### src/rtl/rr_arb_mux.sv
// rr_arb_mux: N-channel round-robin arbiter feeding one registered output slot.
// Define RR_ARB_MUX_PRIO_EN to add a prio_mode input that selects fixed priority.
module rr_arb_mux #(
    parameter int N  = 4,
    parameter int W  = 4,
    parameter int SW = $clog2(N)
) (
    input  logic           clk,
    input  logic           rst_n,
`ifdef RR_ARB_MUX_PRIO_EN
    input  logic           prio_mode,
`endif
    input  logic [N-1:0]   in_valid,
    input  logic [N*W-1:0] in_data,
    output logic [N-1:0]   in_ready,
    output logic           out_valid,
    output logic [W-1:0]   out_data,
    output logic [SW-1:0]  out_sel,
    input  logic           out_ready
);

    // Handshake: a word moves on an edge where valid && ready are both high; valid never
    // waits on ready, and in_ready depends on in_valid, out_valid and out_ready only.
    logic [SW-1:0] ptr;
    logic [SW-1:0] start;
    logic [SW-1:0] gidx;
    logic [SW-1:0] sidx;
    logic [SW-1:0] ptr_nxt;
    logic [SW:0]   sum;
    logic [W-1:0]  gdata;
    logic          load;
    logic          found;
    logic          take;
    logic          fixed;

`ifdef RR_ARB_MUX_PRIO_EN
    assign fixed = prio_mode;
`else
    assign fixed = 1'b0;
`endif

    assign load  = !out_valid || out_ready;
    assign start = fixed ? '0 : ptr;
    assign take  = found && load;

    // Walk the channels from farthest to nearest so the nearest requester wins.
    always_comb begin
        found = 1'b0;
        gidx  = '0;
        gdata = '0;
        sum   = '0;
        sidx  = '0;
        for (int k = N - 1; k >= 0; k--) begin
            sum = {1'b0, start} + (SW + 1)'(k);
            if (sum >= (SW + 1)'(N)) begin
                sum = sum - (SW + 1)'(N);
            end
            sidx = sum[SW-1:0];
            if (in_valid[sidx]) begin
                found = 1'b1;
                gidx  = sidx;
                gdata = in_data[int'(sidx) * W +: W];
            end
        end
    end

    assign ptr_nxt = (gidx == SW'(N - 1)) ? '0 : gidx + 1'b1;

    always_comb begin
        in_ready = '0;
        if (take && rst_n) begin
            in_ready[gidx] = 1'b1;
        end
    end

    always_ff @(posedge clk or negedge rst_n) begin
        if (!rst_n) begin
            out_valid <= 1'b0;
            out_data  <= '0;
            out_sel   <= '0;
            ptr       <= '0;
        end else if (load) begin
            if (found) begin
                out_valid <= 1'b1;
                out_data  <= gdata;
                out_sel   <= gidx;
                if (!fixed) begin
                    ptr <= ptr_nxt;
                end
            end else begin
                out_valid <= 1'b0;
            end
        end
    end

endmodule

### config.mk
export PLATFORM = ihp-sg13g2
export DESIGN_NAME = rr_arb_mux
export DESIGN_NICKNAME = d
export VERILOG_FILES = /design/src/rtl/rr_arb_mux.sv
export SDC_FILE = /design/constraint.sdc
export NUM_CORES = 1
export LEC_CHECK = 0
export ABC_AREA = 1
export BUFFER_PORTS_ARGS = -buffer_cell sg13g2_buf_4
export CORE_MARGIN = 25
export CORE_UTILIZATION = 50
export CTS_BUF_LIST = sg13g2_buf_16
export DETAILED_ROUTE_END_ITERATION = 12
export PLACE_DENSITY = 0.73
export SYNTH_ARGS = -nofsm -noshare
export SYNTH_HDL_FRONTEND = slang
export SYNTH_SLANG_ARGS = --single-unit
### constraint.sdc
create_clock -name clk -period 1.35 [get_ports clk]
set_input_delay 0.135 -clock clk [delete_from_list [all_inputs] [get_ports clk]]
set_output_delay 0.135 -clock clk [all_outputs]
set_load 0.02 [all_outputs]
Yosys cells after proc, flatten, opt, wreduce, memory -nomap -nowiden
Index checks and enable logic that the tools add are counted.
{"block": "classes", "addsub": 8, "n_lt_le_gt_ge": 10, "n_eq_ne": 1, "shift": 4, "muxes": 29, "n_reduce_logical": 6}
{"operator": "$shiftx A16 B5 Y4", "n": 4}
{"operator": "$mux W4", "n": 5}
{"operator": "$mux W2", "n": 9}
{"operator": "$lt A2 B3 Y1 const B", "n": 5}
{"operator": "$mux W1", "n": 10}
{"operator": "$ge A3 B3 Y1 const B", "n": 3}
{"operator": "$bmux W1 S2", "n": 4}
{"operator": "$sub A2 B1 Y2 const B", "n": 4}
{"operator": "$add A2 B2 Y3 const B", "n": 2}
{"operator": "$add A2 B1 Y3 const B", "n": 1}
{"operator": "$ge A2 B3 Y1 const B", "n": 1}
{"operator": "$logic_and A1 B1 Y1", "n": 3}
{"operator": "$add A2 B1 Y2 const B", "n": 1}
{"operator": "$demux W1 S2", "n": 1}
{"operator": "$eq A2 B2 Y1 const B", "n": 1}
{"operator": "$ge A2 B1 Y1 const B", "n": 1}
{"operator": "$reduce_and A2 Y1", "n": 1}
{"operator": "$logic_not A1 Y1", "n": 1}
{"operator": "$logic_or A1 B1 Y1", "n": 1}
{"block": "totals", "reg_bits": 9, "input_bits": 23}

Longest topological paths before layout
Gate-level depths: netlist (run 1).
{"block": "logic_depth", "ltp_word": 14, "ltp_mapped": 13, "depth_no_buf": 12}

Worst setup path after synthesis (run 1)
OpenSTA, ideal clock, no wires.
{"block": "synth_path", "kind": "register -> output", "startpoint": "register ptr[0]", "endpoint": "output in_ready[2]", "arrival_ns": 1.052, "slack_ns": 0.163, "stages_incl_launch_ff": 11, "path_buffers": 1, "path_cell_list": "dfrbpq_1 > buf_16 > xnor2_1 > nand2_1 > nand2_1 > nand2_1 > nand2_1 > nand2_1 > inv_2 > nand3_1 > nor2_1"}
{"block": "synth_between", "elab_chain_cells": 14, "word_cells_on_any_way": 39}
{"item": "start, declared", "line_no": "24", "text": "logic [SW-1:0] ptr;"}
{"item": "start signal, assigned", "line_no": "88", "text": "ptr <= ptr_nxt;"}
{"item": "$add A2 B2 Y3", "line_no": "54", "text": "sum = {1'b0, start} + (SW + 1)'(k);"}
{"item": "$ge A3 B3 Y1 or $sub A2 B1 Y2 (tied branches)", "line_no": "55, 56"}
{"item": "$mux W2", "line_no": "55", "text": "if (sum >= (SW + 1)'(N)) begin"}
{"item": "$bmux W1 S2", "line_no": "59", "text": "if (in_valid[sidx]) begin"}
{"item": "$mux W1 (implied by the code)", "line_no": "59"}
{"item": "$mux W2 (4 in a row)", "line_no": "59"}
{"item": "$lt A2 B3 Y1 (implied by the code) or $ge A2 B1 Y1 (tied branches)", "line_no": "72", "text": "in_ready[gidx] = 1'b1;"}
{"item": "$logic_and A1 B1 Y1 (implied by the code)", "line_no": "72"}
{"item": "$mux W1 (implied by the code)", "line_no": "72"}
{"item": "$demux W1 S2", "line_no": "72"}
{"item": "$mux W4 (*)", "line_no": "71", "text": "if (take && rst_n) begin"}
{"item": "end, declared", "line_no": "15", "text": "output logic [N-1:0] in_ready,"}
Every way passes the cells marked *; elsewhere a longest branch is shown, timed or not. The select of a mux whose other input is x is not followed.

Worst setup path in the final report (run 1)
Ends and elaborated chain as after synthesis.

==> impl_metrics.ini, run 1 <==
[run_status]
status = complete, but fails checks
violations = setup timing

[synthesis]
synth_top_area_share_pct = 24.5
netlist_top_cells_count = nand2_1 (69), nor2_1 (23), o21ai_1 (19)
ys_seq_area_share_pct = 21.6
synth.area.top_cells = nand2_1 (25%), dfrbpq_1 (22%), o21ai_1 (8.4%), nor2_1 (8.2%), nand3_1 (5.3%)
synth_ff_type = dfrbpq_1
avgSynthCellArea_sq_um = 10.4
ys_types = 27
synth_top_area_cell = nand2_1
synth_most_common_cell = nand2_1
synthCells = 196
synth-seq-cells = 9
syn_nets = 219
yosysWarnings = 1
synth_area_sq_um = 2040

[setup_path]
required_ns = 1.22
worstPathArrival_ns = 1.26
cp-end-kind = output pin
path_max_fanout = 8
crit_chain = buf_8 -> xnor2_1 -> nand2_2 -> nand2_2 -> nand2_2 -> nand2_2 -> nand2_2 -> inv_4 -> nand3_1 -> nor2_1 -> buf_4
critPathSlowestCell = dfrbpq_1
cp-start-kind = flop
worst_path_largest_cell_delay_ns = 0.18
crit_top_cell = nand2_2
worstSetupPathType = flop to output pin
reg2reg_slack_ns = -0.03

[timing]
fanout_violations = 0
period_share_pct = 104
whs_ns = 0.218
min_period_ns = 1.40
worstMarginPinSlew_ns = 0.179
finalWorstSetupSlack_ns = -0.0488
final_max_slew_viol_count = 0
hold_violations = 0
relSlewSlack_pct = 92.9
rsz0062_at_grt = true
skew_ns = 0.000308
fmax_mhz = 715
setup_viol = 4

[global_route]
overflow = 0
grt_antenna_before_repair = 0
grt_pass1_vias = 1349
grt_pass1_wl_microns = 7930
grt.total_usage_pct = 5.37
grt_max_degree = 9

[clock_tree]
postCtsHoldBufs = 0
root_buffer = buf_16
cts_sinks = 9
h-tree-depth = 1
path_clk_slew_ns = 0.02
cts_tree = done
cts_buffer_depth = 2
clk_latency_ns = 0.12
cts_buffers = 3

[floorplanning]
row_count = 16
dieWidth_microns = 114
nWellTaps = 0
fp.dieArea_sq_um = 13000
ioPinCount = 34
initial_core_util_pct = 53.3
die_h_microns = 114
core_area_sq_um = 3830

[pwr]
total_power_mw = 3.19
netSwitchingFraction_pct = 43.3
p_sw_mw = 1.38
seq_power_share_pct = 18.9
power.leakage_nw = 82.1
p_comb_share_pct = 68.1
cellPowerDensity_nw_per_um2 = 1100
p_int_mw = 1.81
ir_drop_uv = 23900
p_clk_share_pct = 13.0

[layout]
syn_to_final_growth_pct = 42.0
drive_above_1_share_pct = 31.8
layout.nets = 285
antenna_cells = 0

[placed_design]
dp_slack_ns = 0.0348
dp_hpwl_microns = 4040
portBuffers = 33
gp_congestion = 0.497

[route]
wl_per_cell_microns = 19.9
vias = 1427
routed_via_density = 5.47
drtIter0Drc = 105
drc = 0
routed_wl_microns = 5190
firstDrtPassIters = 4
ant_nets = 0

[run]
drv_cap = 0

[min_path]
hold_path_class = primary input to async pin
power by group through the flow:
stage                     clock network [mW]  logic [mW]  registers (mW)
final                                  0.413        2.17           0.603
after floorplan                            0        1.28           0.637
after CTS                              0.415        1.94           0.604
after detailed placement                   0        1.74           0.600
after global routing                   0.429        2.41           0.613
after global placement                     0        1.72           0.598
per-stage QoR:
step | TNS [ns] | utilization, % | cell area (sq um) | instances
2_1_floorplan | 0 | - | 2040 | 196
3_5_place_dp | 0 | 65.8 | 2520 | 239
6_report | -0.145 | 75.7 | 2900 | 261
4_1_cts | 0 | 72.8 | 2790 | 256
5_1_grt | -0.641 | 75.7 | 2900 | 261
3_3_place_gp | 0 | 65.8 | 2520 | 239
kinds of logic (layout without fill, tap and decap cells):
group	Yosys count	in the layout	share of synthesized area, %
DFF	9	9	21.6
and+or+nand+nor	130	130	51.5
xor gates and xnor gates	2	2	1.42
AOI/OAI and AO/OA	26	26	11.9
buffers and inverters	29	94	13.6
state kept, by name, summed over array words and instances, names as in the netlist:
name,count
out_sel,2
ptr,2
out_data,4
out_valid,1
layer usage:
metal	vias up	wire, microns	global-route usage [%]
Metal3	38	2020	7.48
Metal4	0	192	0
Metal5	-	0	0
Metal1	747	-	-
Metal2	642	2980	14.9
critical path, delay by kind of cell, from the launching register on:
| family | cells | cell delay, ns |
|---|---|---|
| xor gates and xnor gates | 1 | 0.16 |
| DFF | 1 | 0.18 |
| buffers and inverters | 3 | 0.26 |
| and+or+nand+nor | 7 | 0.54 |
layout make-up:
class / count / area (sq um)
clock inverters: 1 / 5.44
fillers: 186 / 933
multi-input cells: 158 / 1390
flip-flops and latches: 9 / 443
inverters: 21 / 140
clock buffers: 3 / 136
repair buffers: 69 / 787
cell usage in the layout, fill, tap and decap left out:
| cell | instances |
|---|---|
| a21oi_1 | 5 |
| a221oi_1 | 1 |
| a22oi_1 | 1 |
| and2_1 | 3 |
| buf_1 | 29 |
| buf_16 | 3 |
| buf_2 | 4 |
| buf_4 | 34 |
| buf_8 | 2 |
| dfrbpq_1 | 8 |
| dfrbpq_2 | 1 |
| inv_1 | 16 |
| inv_2 | 4 |
| inv_4 | 1 |
| inv_8 | 1 |
| nand2_1 | 55 |
| nand2_2 | 20 |
| nand2b_1 | 2 |
| nand3_1 | 12 |
| nand3b_1 | 1 |
| nor2_1 | 19 |
| nor2_2 | 11 |
| nor2b_1 | 2 |
| nor2b_2 | 1 |
| nor3_1 | 3 |
| nor3_2 | 1 |
| o21ai_1 | 19 |
| xnor2_1 | 1 |
| xor2_1 | 1 |
worst paths after layout:
check,end,cells past startpoint,start
max,in_ready[2],11,ptr[0]
min,out_sel[0],1,rst_n
max reg2reg,out_sel[1],14,ptr[0]
min reg2reg,out_data[3],2,out_data[3]
max in group asynchronous,out_data[1],2,rst_n
min in group clk,out_valid,3,out_ready
timing repair:
| item | 4_1_cts | 5_1_grt |
|---|---|---|
| gates resized for setup | 11 | 19 |
| setup buffers | 13 | 7 |
| endpoints found under the setup margin | 4 | 8 |
| pin swaps | 7 | 12 |
(Power assumes the default switching activity.)
==> run 2, diff against run 1 <==
==> constraint.sdc (replaced) <==
create_clock -name clk -period 1.35 [get_ports clk]
set_input_delay 0.0675 -clock clk [delete_from_list [all_inputs] [get_ports clk]]
set_output_delay 0.0675 -clock clk [all_outputs]
set_load 0.02 [all_outputs]
==> impl_metrics.ini, run 2 (synthesis gave the netlist of run 1 again) <==
[setup_path]
crit_chain = buf_8 -> xnor2_1 -> nor2_2 -> nor2_1 -> nand2_2 -> nand2_2 -> buf_1 -> nand3_1 -> nor2_1 -> buf_4
worstSetupPathType = flop to output pin
worstPathArrival_ns = 1.27
cp-end-kind = output pin
path_max_fanout = 8
cp-start-kind = flop
critPathSlowestCell = dfrbpq_2
critPathTopFamily = simple AND/OR/NAND/NOR gates
required_ns = 1.28
worst_path_largest_cell_delay_ns = 0.18
cp_num_buf_inv = 3

[pwr]
power.leakage_nw = 80.9
total_power_mw = 3.04
cellPowerDensity_nw_per_um2 = 1070
ir_drop_uv = 13800

[clock_tree]
postCtsHoldBufs = 0
root_buffer = buf_16
cts_buffer_depth = 2
cts_sinks = 9
clk_latency_ns = 0.12
cts_tree = done
h-tree-depth = 1
cts_buffers = 3
path_clk_slew_ns = 0.02

[global_route]
use_metal2_pct = 13.8
grt_max_degree = 9
gr-max-usage-layer = Metal2
grt_antenna_before_repair = 0
grt_pass1_vias = 1273
grt.total_usage_pct = 5.11
grt_pass1_wl_microns = 7390
grtUsagemetal4_pct = 0
use_metal3_pct = 7.39
overflow = 0

[route]
metal4_length_microns = 180
ant_nets = 0
metal2_length_microns = 2810
vias = 1376
drc = 0
routed_wl_microns = 4860
wl_per_cell_microns = 19.1
metal3_length_microns = 1870
firstDrtPassIters = 4
drtIter0Drc = 110
routed_via_density = 5.42

[timing]
hold_violations = 0
fmax_mhz = 749
relSlewSlack_pct = 92.4
worstMarginPinSlew_ns = 0.189
period_share_pct = 98.9
fanout_violations = 0
min_period_ns = 1.34
rsz0062_at_grt = true
setup_viol = 0
final_max_slew_viol_count = 0
skew_ns = 0.000749

[layout]
syn_to_final_growth_pct = 38.8
regMostFlops = out_data
mostFrequentLayoutCell = nand2_1
antenna_cells = 0
fin_area_sq_um = 2830
fin_util_pct = 73.9
layout_common_cells = nand2_1 (59), buf_4 (33), buf_1 (24), nor2_1 (20), o21ai_1 (19)
largest_register_ffs = 4
reg_top3 = out_data x4, out_sel x2, ptr x2
layout.nets = 278
fill_cells = 207
drive_above_1_share_pct = 29.9

[placed_design]
dpl_cell_area_sq_um = 2520
gp_congestion = 0.500
portBuffers = 33
dp_hpwl_microns = 3870

[floorplanning]
ioPinCount = 34
row_count = 16
core_area_sq_um = 3830
dieWidth_microns = 114
initial_core_util_pct = 53.3
fp.dieArea_sq_um = 13000
die_h_microns = 114
nWellTaps = 0

[run]
drv_cap = 0

[min_path]
hold_path_class = primary input to async pin

[run_status]
status = finished clean
run 2: changes by cell type in the layout (fill, tap and decap cells not counted), sizes merged:
cell,before,now
buf,72,65
run 2: through the flow:
| stage | instances | hold slack [ns] | setup TNS (ns) | setup WS (ns) |
|---|---|---|---|---|
| global route | 254 | 0.140 | -0.214 | -0.0631 |
| detailed placement | 236 | 0.265 | 0 | 0.0538 |
| global placement | 236 | 0.262 | 0 | 0.114 |
| finish | 254 | 0.146 | 0 | 0.0148 |
| CTS | 243 | 0.136 | 0 | 0.0130 |
| floorplan | 196 | 0.165 | 0 | 0.230 |
run 2: path summary, 6_finish.rpt:
path	start	endpoint	slack (ns)	cells after the start
worst max-delay path	ptr[0]	in_ready[0]	0.01	10
worst min-delay path	rst_n	out_sel[0]	0.15	1
worst max register to register	ptr[0]	out_data[2]	0.09	11
worst min register to register	out_sel[0]	out_sel[0]	0.29	2
max in group asynchronous	rst_n	ptr[0]	0.97	2
min in group clk	out_ready	out_valid	0.19	3
run 2: metal layers:
layer,part of all wire [%],vias to the layer above
Metal1,-,736
Metal2,58,592
Metal3,38,48
Metal4,3.7,0
Metal5,0,-
run 2: worst register-to-register path: cells and delay by family (launching register included):
kind          cells  stage delay, ns
xor+xnor          1            0.17
simple gates      8            0.60
flops             1            0.18
buf+inv           2            0.18
run 2: power breakdown:
group | total, mW | switching (mW) | internal [mW]
Combinational | 2.02 | 1.16 | 0.859
Clock | 0.413 | 0.0885 | 0.325
Sequential | 0.605 | 0.0542 | 0.550
run 2: cell type report:
cell class / instances / area (sq um) / area share [%]
repair buffers: 62 / 742 / 26.2
inverters: 21 / 134 / 4.74
clock buffers: 3 / 136 / 4.80
flip-flops and latches: 9 / 445 / 15.7
clock inverters: 1 / 5.44 / 0.192
multi-input cells: 158 / 1370 / 48.4
run 2: repair_timing:
item                       CTS  global route
setup endpoints to repair    4             7
pin swaps                    2            10
setup buffers                3            11
resized for setup            3            17
